--- config.mk ---
export PLATFORM = ihp-sg13g2
export DESIGN_NAME = regfile_loader_flat
export DESIGN_NICKNAME = d
export VERILOG_FILES = /design/src/rtl/regfile_loader_pkg.sv /design/src/rtl/regfile_loader_if.sv /design/src/rtl/regfile_loader.sv /design/src/flat_wrapper.sv
export SDC_FILE = /design/constraint.sdc
export NUM_CORES = 1
export LEC_CHECK = 0
export BUFFER_PORTS_ARGS = -buffer_cell sg13g2_buf_2
export CAP_MARGIN = 20
export CORE_UTILIZATION = 41
export DETAILED_ROUTE_END_ITERATION = 10
export PLACE_DENSITY = 0.7
export SYNTH_ARGS = -nofsm -noshare
export SYNTH_HDL_FRONTEND = slang
export SYNTH_SLANG_ARGS = --single-unit
--- constraint.sdc ---
create_clock -name Clk -period 1.1 [get_ports Clk]
set_clock_uncertainty 0.1 [all_clocks]
set_input_delay 0.165 -clock Clk [delete_from_list [all_inputs] [get_ports Clk]]
set_output_delay 0.165 -clock Clk [all_outputs]
set_load 0.01 [all_outputs]
--- src/rtl/regfile_loader_pkg.sv ---
// rtl/regfile_loader_pkg.sv - shared constants and state encoding for regfile_loader
// Contents: stream/register-file widths, frame depth, frame counter width,
// FSM state values and the state_t enum built from them.
package regfile_loader_pkg;

  localparam int DATA_W      = 8;
  localparam int DEPTH       = 16;  // entries per frame, power of two
  localparam int ADDR_W      = 4;   // log2(DEPTH)
  localparam int FRAME_CNT_W = 8;

  localparam logic [2:0] IDLE = 3'd0;
  localparam logic [2:0] LOAD = 3'd1;
  localparam logic [2:0] PAD  = 3'd2;
  localparam logic [2:0] KICK = 3'd3;
  localparam logic [2:0] WAIT = 3'd4;

  typedef enum logic [2:0] {
    S_IDLE = IDLE,
    S_LOAD = LOAD,
    S_PAD  = PAD,
    S_KICK = KICK,
    S_WAIT = WAIT
  } state_t;

endpackage

--- src/rtl/regfile_loader_if.sv ---
// rtl/regfile_loader_if.sv - byte stream, register file write port and processor handshake bundle
// Signals:
//   in_data/in_valid/in_last/in_ready  byte stream into the loader
//   W_Addr/W_Data/W_en                 register file write port
//   go/done                            processor start pulse / completion pulse
//   busy/pad_cnt/frame_cnt             loader status
// Modports: slave = loader side, master = stream source / processor side.
interface regfile_loader_if;
  import regfile_loader_pkg::*;

  logic [DATA_W-1:0]      in_data;
  logic                   in_valid;
  logic                   in_last;
  logic                   in_ready;
  logic [ADDR_W-1:0]      W_Addr;
  logic [DATA_W-1:0]      W_Data;
  logic                   W_en;
  logic                   go;
  logic                   done;
  logic                   busy;
  logic [ADDR_W:0]        pad_cnt;
  logic [FRAME_CNT_W-1:0] frame_cnt;

  modport slave (
    input  in_data, in_valid, in_last, done,
    output in_ready, W_Addr, W_Data, W_en, go, busy, pad_cnt, frame_cnt
  );

  modport master (
    output in_data, in_valid, in_last, done,
    input  in_ready, W_Addr, W_Data, W_en, go, busy, pad_cnt, frame_cnt
  );

endinterface

--- src/rtl/regfile_loader.sv ---
// rtl/regfile_loader.sv - loads a byte frame into the 16x8 register file and kicks the processor
// Ports:
//   Clk  rising-edge clock
//   Rst  synchronous active-high reset
//   bus  regfile_loader_if.slave: stream in, register file write port,
//        go/done handshake with the processor, busy/pad_cnt/frame_cnt status
// Every output is registered. Writes trail their acceptance by one cycle, so
// go (issued from KICK) lands on the cycle after the final write.
module regfile_loader
  import regfile_loader_pkg::*;
(
  input logic              Clk,
  input logic              Rst,
  regfile_loader_if.slave  bus
);

  localparam logic [ADDR_W:0] WR_LAST = (ADDR_W+1)'(DEPTH - 1);

  state_t          state;
  logic [ADDR_W:0] wr_idx;
  logic            done_q;
  logic            accept;
  logic            done_rise;

  assign accept    = bus.in_valid && bus.in_ready;
  assign done_rise = bus.done && !done_q;

  always_ff @(posedge Clk) begin
    if (Rst) begin
      state         <= S_IDLE;
      wr_idx        <= '0;
      done_q        <= 1'b0;
      bus.in_ready  <= 1'b0;
      bus.W_en      <= 1'b0;
      bus.go        <= 1'b0;
      bus.busy      <= 1'b0;
      bus.W_Addr    <= '0;
      bus.W_Data    <= '0;
      bus.pad_cnt   <= '0;
      bus.frame_cnt <= '0;
    end else begin
      bus.W_en <= 1'b0;
      bus.go   <= 1'b0;
      done_q   <= bus.done;

      case (state)
        // IDLE and LOAD share the write path: wr_idx is 0 in IDLE, so the
        // first accepted byte lands in entry 0.
        S_IDLE, S_LOAD: begin
          bus.in_ready <= 1'b1;
          if (accept) begin
            bus.W_en   <= 1'b1;
            bus.W_Addr <= wr_idx[ADDR_W-1:0];
            bus.W_Data <= bus.in_data;
            wr_idx     <= wr_idx + 1'b1;
            bus.busy   <= 1'b1;
            if (wr_idx == WR_LAST) begin
              // Full frame; in_last here is redundant.
              state        <= S_KICK;
              bus.in_ready <= 1'b0;
              bus.pad_cnt  <= '0;
            end else if (bus.in_last) begin
              // k = wr_idx+1 bytes received, DEPTH-k entries to zero-fill.
              state        <= S_PAD;
              bus.in_ready <= 1'b0;
              bus.pad_cnt  <= WR_LAST - wr_idx;
            end else begin
              state <= S_LOAD;
            end
          end
        end

        S_PAD: begin
          bus.W_en   <= 1'b1;
          bus.W_Addr <= wr_idx[ADDR_W-1:0];
          bus.W_Data <= '0;
          wr_idx     <= wr_idx + 1'b1;
          if (wr_idx == WR_LAST) begin
            state <= S_KICK;
          end
        end

        S_KICK: begin
          bus.go <= 1'b1;
          state  <= S_WAIT;
        end

        S_WAIT: begin
          if (done_rise) begin
            state         <= S_IDLE;
            wr_idx        <= '0;
            bus.in_ready  <= 1'b1;
            bus.busy      <= 1'b0;
            bus.frame_cnt <= bus.frame_cnt + 1'b1;
          end
        end

        default: begin
          state        <= S_IDLE;
          wr_idx       <= '0;
          bus.in_ready <= 1'b0;
          bus.busy     <= 1'b0;
        end
      endcase
    end
  end

endmodule

--- src/flat_wrapper.sv ---
// flat-port wrapper written by rule: the top's interface ports become plain ports
module regfile_loader_flat import regfile_loader_pkg::*;
  (Clk, Rst, bus_in_data, bus_in_valid, bus_in_last, bus_done, bus_in_ready, bus_W_Addr, bus_W_Data, bus_W_en, bus_go, bus_busy, bus_pad_cnt, bus_frame_cnt);
  regfile_loader_if bus_i ();
  input logic Clk;
  input logic Rst;
  input wire logic [$bits(bus_i.in_data)-1:0] bus_in_data;
  input wire logic [$bits(bus_i.in_valid)-1:0] bus_in_valid;
  input wire logic [$bits(bus_i.in_last)-1:0] bus_in_last;
  input wire logic [$bits(bus_i.done)-1:0] bus_done;
  output wire logic [$bits(bus_i.in_ready)-1:0] bus_in_ready;
  output wire logic [$bits(bus_i.W_Addr)-1:0] bus_W_Addr;
  output wire logic [$bits(bus_i.W_Data)-1:0] bus_W_Data;
  output wire logic [$bits(bus_i.W_en)-1:0] bus_W_en;
  output wire logic [$bits(bus_i.go)-1:0] bus_go;
  output wire logic [$bits(bus_i.busy)-1:0] bus_busy;
  output wire logic [$bits(bus_i.pad_cnt)-1:0] bus_pad_cnt;
  output wire logic [$bits(bus_i.frame_cnt)-1:0] bus_frame_cnt;
  assign bus_i.in_data = bus_in_data;
  assign bus_i.in_valid = bus_in_valid;
  assign bus_i.in_last = bus_in_last;
  assign bus_i.done = bus_done;
  assign bus_in_ready = bus_i.in_ready;
  assign bus_W_Addr = bus_i.W_Addr;
  assign bus_W_Data = bus_i.W_Data;
  assign bus_W_en = bus_i.W_en;
  assign bus_go = bus_i.go;
  assign bus_busy = bus_i.busy;
  assign bus_pad_cnt = bus_i.pad_cnt;
  assign bus_frame_cnt = bus_i.frame_cnt;
  regfile_loader u_core (.Clk(Clk), .Rst(Rst), .bus(bus_i));
endmodule
==> results of run 1 <==
[worst paths after layout]
check,from,endpoint,slack (ns),cells past startpoint
setup / recovery,u_core.wr_idx[1],u_core.state[0],0.02,5
hold / removal,bus_done,u_core.done_q,0.07,3
setup reg to reg,u_core.wr_idx[1],u_core.state[0],0.02,5
hold reg to reg,u_core.bus.busy,u_core.bus.busy,0.19,2
[logic make-up after synthesis]
logic type / after synthesis / synth area share
simple gates: 95 / 0.253
compound gates: 38 / 0.105
flops: 38 / 0.531
buf+inv: 27 / 0.0548
mux: 8 / 0.0414
xor+xnor: 3 / 0.0124
other cells: 1 / 0.00207
[tightest hold or removal path: stages]
cell and delay, ns:
buf_2 0.06, buf_1 0.07, nor2b_1 0.07
[cells in the mapped netlist]
cell,count
or3_1,4
and2_1,2
nand4_1,4
a21o_1,2
nand3b_1,2
nor3_2,1
o21ai_1,16
a21oi_2,1
and4_1,1
xnor2_1,3
and3_1,1
mux2_1,8
or4_1,1
nor4_1,1
a21oi_1,17
tiehi,1
nand2b_2,1
and3_2,1
nor2_1,16
a221oi_1,2
nor2b_2,1
buf_1,7
or2_1,3
nand3_1,1
nand2_1,19
nand2b_1,11
nor2b_1,13
nor3_1,10
buf_2,4
nor4_2,2
inv_1,15
dfrbpq_1,38
buf_8,1
[report_power, final]
part | switching, mW | internal [mW] | total, mW
clock network | 0.329 | 0.346 | 0.675
registers | 0.0218 | 1.94 | 1.97
logic | 0.157 | 0.156 | 0.313
[flip-flops by register name, summed over array words and instances (netlist names)]
| name | cells |
|---|---|
| u_core.bus.W_Addr | 4 |
| u_core.bus.W_Data | 8 |
| u_core.bus.W_en | 1 |
| u_core.bus.busy | 1 |
| u_core.bus.frame_cnt | 8 |
| u_core.bus.go | 1 |
| u_core.bus.in_ready | 1 |
| u_core.bus.pad_cnt | 5 |
| u_core.done_q | 1 |
| u_core.state | 3 |
| u_core.wr_idx | 5 |
[cells in the final DEF (no fill, tap or decap), types with 4 or more instances in the layout]
master         instances
mux2_1                 8
inv_1                 17
dfrbpq_1              32
dfrbpq_2               6
nand4_1                4
nor2_1                16
nor3_1                 9
buf_2                 46
or3_1                  4
dlygate4sd3_1          8
buf_4                 12
tiehi                 38
a21oi_1               17
nor2b_1               11
nand2_1               18
buf_1                 42
nand2b_1              10
o21ai_1               16
[metrics by stage]
stage                util  power, mW  instance area (sq um)
finish              0.577       2.96                   4820
global route        0.577       3.08                   4820
CTS                 0.554       2.97                   4630
detailed placement  0.518       2.27                   4330
global placement    0.518       2.26                   4330
floorplan               -       2.15                   3780
[per-layer routing]
| layer | vias up | track usage |
|---|---|---|
| Metal1 | 971 | - |
| Metal2 | 744 | 0.154 |
| Metal3 | 46 | 0.0899 |
| Metal4 | 2 | 0 |
| Metal5 | - | 0 |
[layout make-up]
| class | count | area, sq um |
|---|---|---|
| clock inverters | 2 | 10.9 |
| tie cells | 38 | 276 |
| inverters | 15 | 81.6 |
| clock buffers | 13 | 160 |
| fillers | 467 | 3540 |
| repair buffers | 98 | 938 |
| multi-input cells | 144 | 1480 |
| flip-flops and latches | 38 | 1870 |
[repair_timing]
action,in CTS,in global routing
hold buffers,6,2
pin swaps,3,5
endpoints found under the setup margin,15,22
gates resized for setup,8,11
setup buffers,0,15
endpoints found under the hold margin,6,2
==> impl_metrics.tcl, run 1 <==
set metrics [dict create \
    post-route-min-period_ns 1.08 \
    crit_path_max_incr_delay_ns 0.20 \
    syn-cell-area_sq_um 3510 \
    port_buffers 41 \
    cts-root-buf "buf_4" \
    grt_pass1_vias 1709 \
    drv_fanout 0 \
    yosysTopAreaCell "dfrbpq_1" \
    drive_gt1_frac 0.236 \
    via_per_inst 5.07 \
    slew_viol_final 0 \
    maxCapViolations 0 \
    grt_usage 0.0590 \
    drt_iter0_drc 73 \
    grt_max_degree 9 \
    ys_types 33 \
    finalSetupViolations 0 \
    hp-class "primary input to flop" \
    totalWireLength_mm 6.81 \
    fmax_mhz 925 \
    seq_area_frac_synth 0.531 \
    routed-wl-metal3_mm 2.83 \
    taps 0 \
    layout.nets 357 \
    placedCellCount 310 \
    crit_type "flop to flop" \
    yosysTopAreaCellShare 0.531 \
    io_pins 42 \
    slew_headroom 0.920 \
    outcome "finished clean" \
    h-tree-depth 3 \
    grt_pass1_wl_mm 10.4 \
    power_density_nw_per_um2 613 \
    dp_slack_ns -0.0533 \
    fin_crit_sh 0.983 \
    hold_viol 0 \
    start_util 0.419 \
    tightest_slew_ns 0.201 \
    critPathCaptureType "flop" \
    clk_path_buf_depth 2 \
    grt-ovfl-total 0 \
    globalplace.congestion 0.461 \
    top_layer "Metal5" \
    layoutNonFillerInstCount 348 \
    core-area_sq_um 8360 \
    dr_wl_metal4_um 265 \
    start_kind "flop" \
    rsz0062_at_grt "yes" \
    dp_hpwl_mm 4.88 \
    synth.area.top_cells "dfrbpq_1 53%, a21oi_1 4.4%, mux2_1 4.1%" \
    cp_cell_sequence "and3_2 > buf_8 > nand2_2 > a221oi_1 > mux2_1" \
    avgSynthCellArea_sq_um 16.7 \
    syn_inst 210 \
    wl_metal2_mm 3.71 \
    die_x_um 127 \
    ys_warn_count 1 \
    drc_errors 0 \
    clock_sinks 38 \
    firstDrtPassIters 4 \
    setup_slack_ns 0.0190 \
    ir_drop_v 0.00864 \
    cts_tree "done" \
    core.rowCount 24 \
    setup-tns-final_ns 0 \
    drtAntennaViolNets 0 \
    diodes 0 \
    numCtsBuffers 9 \
    critPathSlowestCell "mux2_1" \
    cp_max_fo 3 \
    antenna_found_initial 0 \
    area_growth_pct 37.5 \
    clk_pin_slew_ns 0.04 \
    crit_family "simple AND/OR/NAND/NOR gates" \
    clk_latency_ns 0.23 \
    cp_num_buf_inv 1 \
    leakage_nw 246 \
    vias 1763 \
    fin_hold_ws_ns 0.0734 \
    die-area_sq_um 16300 \
    cp.required_ns 1.10 \
    synth_seq_cells 38 \
    die_h_um 127 \
    routedWlPerCell_um 19.6 \
    critical_path_arrival_ns 1.09 \
]
(Power assumes the default switching activity.)
==> run 2: changes to the inputs <==
CORE_UTILIZATION = 25   (was 41)
PLACE_DENSITY = 0.48   (was 0.7)
==> run 2 against run 1 <==
  * Highest routed layer is now Metal4
  * Non-clock buffer count decreased by 2
  * Flip-flop and latch count unchanged
  * Combinational power increased by 5%
  * Sequential power about the same
==> impl_metrics.tcl, run 2 (synthesized netlist as in run 1, its figures left out) <==
set metrics [dict create \
    core-area_sq_um 13400 \
    hold_path_depth 3 \
    leakage_nw 554 \
    tightest_slew_ns 0.182 \
    combPwrFrac 0.110 \
    ir_drop_v 0.00868 \
    rr_worst_depth 5 \
    cp_max_fo 5 \
    core.rowCount 30 \
    layout.nets 355 \
    grt_pass1_wl_mm 11.1 \
    dp_hpwl_mm 5.24 \
    h-tree-depth 3 \
    die-area_sq_um 23500 \
    slew_headroom 0.927 \
    clk_path_buf_depth 2 \
    io_pins 42 \
    crit_type "flop to flop" \
    firstDrtPassIters 4 \
    critPathSlowestCell "dfrbpq_1" \
    globalplace.congestion 0.455 \
    cp.depth 5 \
    mostFrequentLayoutCell "buf_2" \
    clock_sinks 38 \
    switching_share 0.174 \
    crit_family "simple AND/OR/NAND/NOR gates" \
    clk_pin_slew_ns 0.04 \
    drive_gt1_frac 0.240 \
    finalSetupViolations 0 \
    area_growth_pct 37.8 \
    slew_viol_final 0 \
    placedCellCount 319 \
    grt_max_degree 9 \
    dp_slack_ns 0.00411 \
    setup_slack_ns 0.00612 \
    placed_area_sq_um 4430 \
    numCtsBuffers 9 \
    drtAntennaViolNets 0 \
    grt_pass1_vias 1807 \
    via_per_inst 4.90 \
    maxCapViolations 0 \
    drv_fanout 0 \
    fin_hold_ws_ns 0.0676 \
    nFillCells 889 \
    grt_usage 0.0419 \
    cp_num_buf_inv 1 \
    clk_latency_ns 0.23 \
    taps 0 \
    p_sw_mw 0.518 \
    die_h_um 153 \
    cts-root-buf "buf_4" \
    power_frac_seq 0.660 \
    seq_area_sq_um 1870 \
    critPathCaptureType "flop" \
    start_kind "flop" \
    layout_common_cells "49 x buf_2, 38 x tiehi, 37 x buf_1, 34 x dfrbpq_1, 19 x nand2_1" \
    cp_cell_sequence "and3_1 > a21oi_2 > nor4_2 > buf_8 > mux2_1" \
    crit_path_max_incr_delay_ns 0.19 \
    fin_total_pwr_mw 2.97 \
    fmax_mhz 914 \
    reg_top3 "u_core.bus.W_Data (8), u_core.bus.frame_cnt (8)" \
    layoutNonFillerInstCount 346 \
    diodes 0 \
    hp-class "primary input to flop" \
    drt_iter0_drc 70 \
    cp.required_ns 1.11 \
    intPower_mw 2.45 \
    totalWireLength_mm 6.88 \
    die_x_um 153 \
    final_area_sq_um 4830 \
    grt-ovfl-total 0 \
    start_util 0.262 \
    clockPowerShare 0.229 \
    vias 1695 \
    power_density_nw_per_um2 615 \
    routedWlPerCell_um 19.9 \
    drc_errors 0 \
    fin_crit_sh 0.994 \
    post-route-min-period_ns 1.09 \
    critical_path_arrival_ns 1.11 \
    multi_input_area_sq_um 1490 \
    post-route-util 0.361 \
    port_buffers 41 \
    antenna_found_initial 0 \
    cts_tree "done" \
    rsz0062_at_grt "yes" \
    hold_viol 0 \
    outcome "finished clean" \
    setup-tns-final_ns 0 \
]
==> run 2: area by class of cell <==
cell class                      count  area share
Sequential cell                    38       0.387
Multi-Input combinational cell    144       0.308
Timing Repair Buffer               96       0.196
Tie cell                           38      0.0571
Clock buffer                       13      0.0330
Inverter                           15      0.0169
Clock inverter                      2     0.00225
==> run 2: power groups by stage <==
stage	sequential (mW)	combinational [mW]	clock, mW
after detailed placement	1.98	0.301	0
final	1.96	0.328	0.682
after floorplan	1.99	0.158	0
after global routing	1.96	0.366	0.793
after global placement	1.98	0.301	0
after CTS	1.96	0.320	0.723
==> run 2: final timing paths <==
check / slack [ns] / startpoint / endpoint
hold / removal: 0.07 / bus_done / u_core.done_q
hold reg to reg: 0.19 / u_core.bus.busy / u_core.bus.busy
setup reg to reg: 0.006 / u_core.wr_idx[2] / u_core.bus.pad_cnt[4]
setup / recovery: 0.006 / u_core.wr_idx[2] / u_core.bus.pad_cnt[4]
==> run 2: metal layers <==
| layer | vias to the layer above | routed length [um] | GRT usage |
|---|---|---|---|
| Metal2 | 723 | 3650 | 0.101 |
| Metal5 | - | 0 | 0 |
| Metal3 | 9 | 3190 | 0.0698 |
| Metal4 | 0 | 33 | 0 |
| Metal1 | 963 | - | - |
==> run 2: repair_timing <==
action                                  4_1_cts  5_1_grt
setup buffers                                 2        3
hold buffers                                  7        1
gates resized for setup                       1       12
endpoints found under the setup margin        5       28
cloned                                        0        0
pin swaps                                     2        1
endpoints found under the hold margin         7        1
==> run 2: worst register-to-register path, stage delays in order (launching register included) <==
cell and delay [ns]:
dfrbpq_1 0.19, and3_1 0.14, a21oi_2 0.07, nor4_2 0.19, buf_8 0.14, mux2_1 0.15
==> run 3: changes to the inputs <==
ABC_CLOCK_PERIOD_IN_PS = 1100   (was default)
PLACE_DENSITY = default   (was 0.48)
==> run 3 against run 2 <==
  * The run now ends with negative setup slack unresolved
  * Clock-buffer cell count stayed put
  * Cell count is 1.2% lower
  * Register-to-register slack worse by 0.04 ns
  * Fmax fell by 3.7%
  * Sequential power hardly changed
  * Highest routed layer unchanged
  * Critical path depth did not move
  * Critical endpoint is now u_core.bus.pad_cnt[0]
  * Clock power about the same
  * First-iteration DRC count down 16%
  * Combinational power decreased by 6%
  * Worst hold slack better by 0.067 ns
  * Flip-flop and latch count is the same
  * Power decreased by 0.51%
==> impl_metrics.tcl, run 3 (synthesized netlist as in run 1, its figures left out) <==
set metrics [dict create \
    outcome "finished with violations" \
    violations "negative setup slack" \
    wl_metal2_mm 3.92 \
    setup_slack_ns -0.0364 \
    clock_sinks 38 \
    layout.nets 351 \
    firstDrtPassIters 4 \
    area_growth_pct 35.3 \
    maxCapViolations 0 \
    fin_total_pwr_mw 2.96 \
    start_kind "flop" \
    finalSetupViolations 6 \
    rsz0062_at_grt "yes" \
    antenna_found_initial 0 \
    crit_path_max_incr_delay_ns 0.20 \
    vias 1739 \
    diodes 0 \
    clk_path_buf_depth 2 \
    critPathCaptureType "flop" \
    core.rowCount 30 \
    slew_viol_final 0 \
    h-tree-depth 3 \
    port_buffers 41 \
    drc_errors 0 \
    layout_common_cells "50 x buf_2, 38 x tiehi, 35 x buf_1, 31 x dfrbpq_1, 19 x nand2_1" \
    seq_area_sq_um 1870 \
    cp.required_ns 1.11 \
    switching_share 0.174 \
    dp_slack_ns -0.0285 \
    rrSetupSlack_ns -0.04 \
    tightest_slew_ns 0.203 \
    cp_cell_sequence "and3_1 > a21oi_2 > nor4_2 > buf_8 > mux2_1" \
    numCtsBuffers 9 \
    via_per_inst 5.08 \
    fin_crit_sh 1.03 \
    ir_drop_v 0.00707 \
    leakage_nw 557 \
    power_frac_seq 0.665 \
    grt_pass1_wl_mm 11.1 \
    io_pins 42 \
    cts_tree "done" \
    slew_headroom 0.919 \
    dp_hpwl_mm 5.23 \
    grt_pass1_vias 1767 \
    core-area_sq_um 13400 \
    die-area_sq_um 23500 \
    drive_gt1_frac 0.234 \
    drt_iter0_drc 59 \
    grt_usage 0.0421 \
    routed-wl-metal3_mm 3.12 \
    nFillCells 889 \
    cp_max_fo 5 \
    die_h_um 153 \
    start_util 0.262 \
    grt_max_degree 9 \
    grt-ovfl-total 0 \
    clk_latency_ns 0.23 \
    mostFrequentLayoutCell "buf_2" \
    clockPowerShare 0.231 \
    fmax_mhz 880 \
    reg_top3 "u_core.bus.W_Data (8), u_core.bus.frame_cnt (8)" \
    routedWlPerCell_um 20.8 \
    dr_wl_metal4_um 58 \
    drv_fanout 0 \
    power_density_nw_per_um2 623 \
    multi_input_area_sq_um 1470 \
    cts-root-buf "buf_4" \
    die_x_um 153 \
    globalplace.congestion 0.454 \
    post-route-min-period_ns 1.14 \
    critical_path_arrival_ns 1.15 \
    taps 0 \
    totalWireLength_mm 7.10 \
    intPower_mw 2.44 \
    hold_viol 0 \
    crit_type "flop to flop" \
    critPathSlowestCell "nor4_2" \
    drtAntennaViolNets 0 \
    p_sw_mw 0.515 \
    combPwrFrac 0.104 \
    hp-class "primary input to flop" \
    clk_pin_slew_ns 0.04 \
]
run 3: power by group through the flow:
stage,clock (mW),sequential [mW],combinational [mW]
2_1_floorplan,0,1.99,0.158
3_3_place_gp,0,1.98,0.277
3_5_place_dp,0,1.99,0.280
4_1_cts,0.718,1.96,0.304
5_1_grt,0.773,1.97,0.344
6_report,0.683,1.97,0.309
run 3: cell type report:
class / count / area share
clock buffers: 13 / 0.0336
inverters: 15 / 0.0172
repair buffers: 92 / 0.184
tie cells: 38 / 0.0581
clock inverters: 2 / 0.00229
multi-input cells: 144 / 0.310
flip-flops and latches: 38 / 0.395
run 3: routing by layer:
layer   vias to the layer above  part of all wire  GRT usage
Metal2                      761              0.55      0.108
Metal1                      961                 -          -
Metal4                        0            0.0082          0
Metal5                        -                 0          0
Metal3                       17              0.44     0.0652
run 3: worst max-delay path: cells and delay by family (launching register included):
kind	cells	cell delay, ns
AOI/OAI and AO/OA	1	0.08
buffers and inverters	1	0.14
DFF	1	0.18
muxes	1	0.16
and+or+nand+nor	2	0.35
run 3: stage by stage:
stage	cells	utilization	hold slack [ns]	TNS (ns)	cell area, sq um
after floorplan	247	-	0.155	-0.355	3780
after global placement	311	0.324	0.178	-0.112	4340
after detailed placement	311	0.324	0.185	-0.225	4340
after CTS	338	0.350	0.125	-0.0697	4680
after global routing	342	0.354	0.145	-0.566	4750
final	342	0.354	0.135	-0.166	4750
run 3: final timing paths:
path,start,cells past startpoint,endpoint
worst min register to register,u_core.bus.busy,2,u_core.bus.busy
worst max-delay path,u_core.wr_idx[2],5,u_core.bus.pad_cnt[0]
worst min-delay path,Rst,3,u_core.bus.pad_cnt[2]
worst max register to register,u_core.wr_idx[2],5,u_core.bus.pad_cnt[0]
run 3: timing repair:
action | CTS | global route
hold buffers | 9 | 0
pin swaps | 1 | 2
gates cloned | 0 | 0
hold endpoints to repair | 9 | 0
setup buffers | 3 | 5
setup endpoints to repair | 14 | 30
resized for setup | 1 | 9
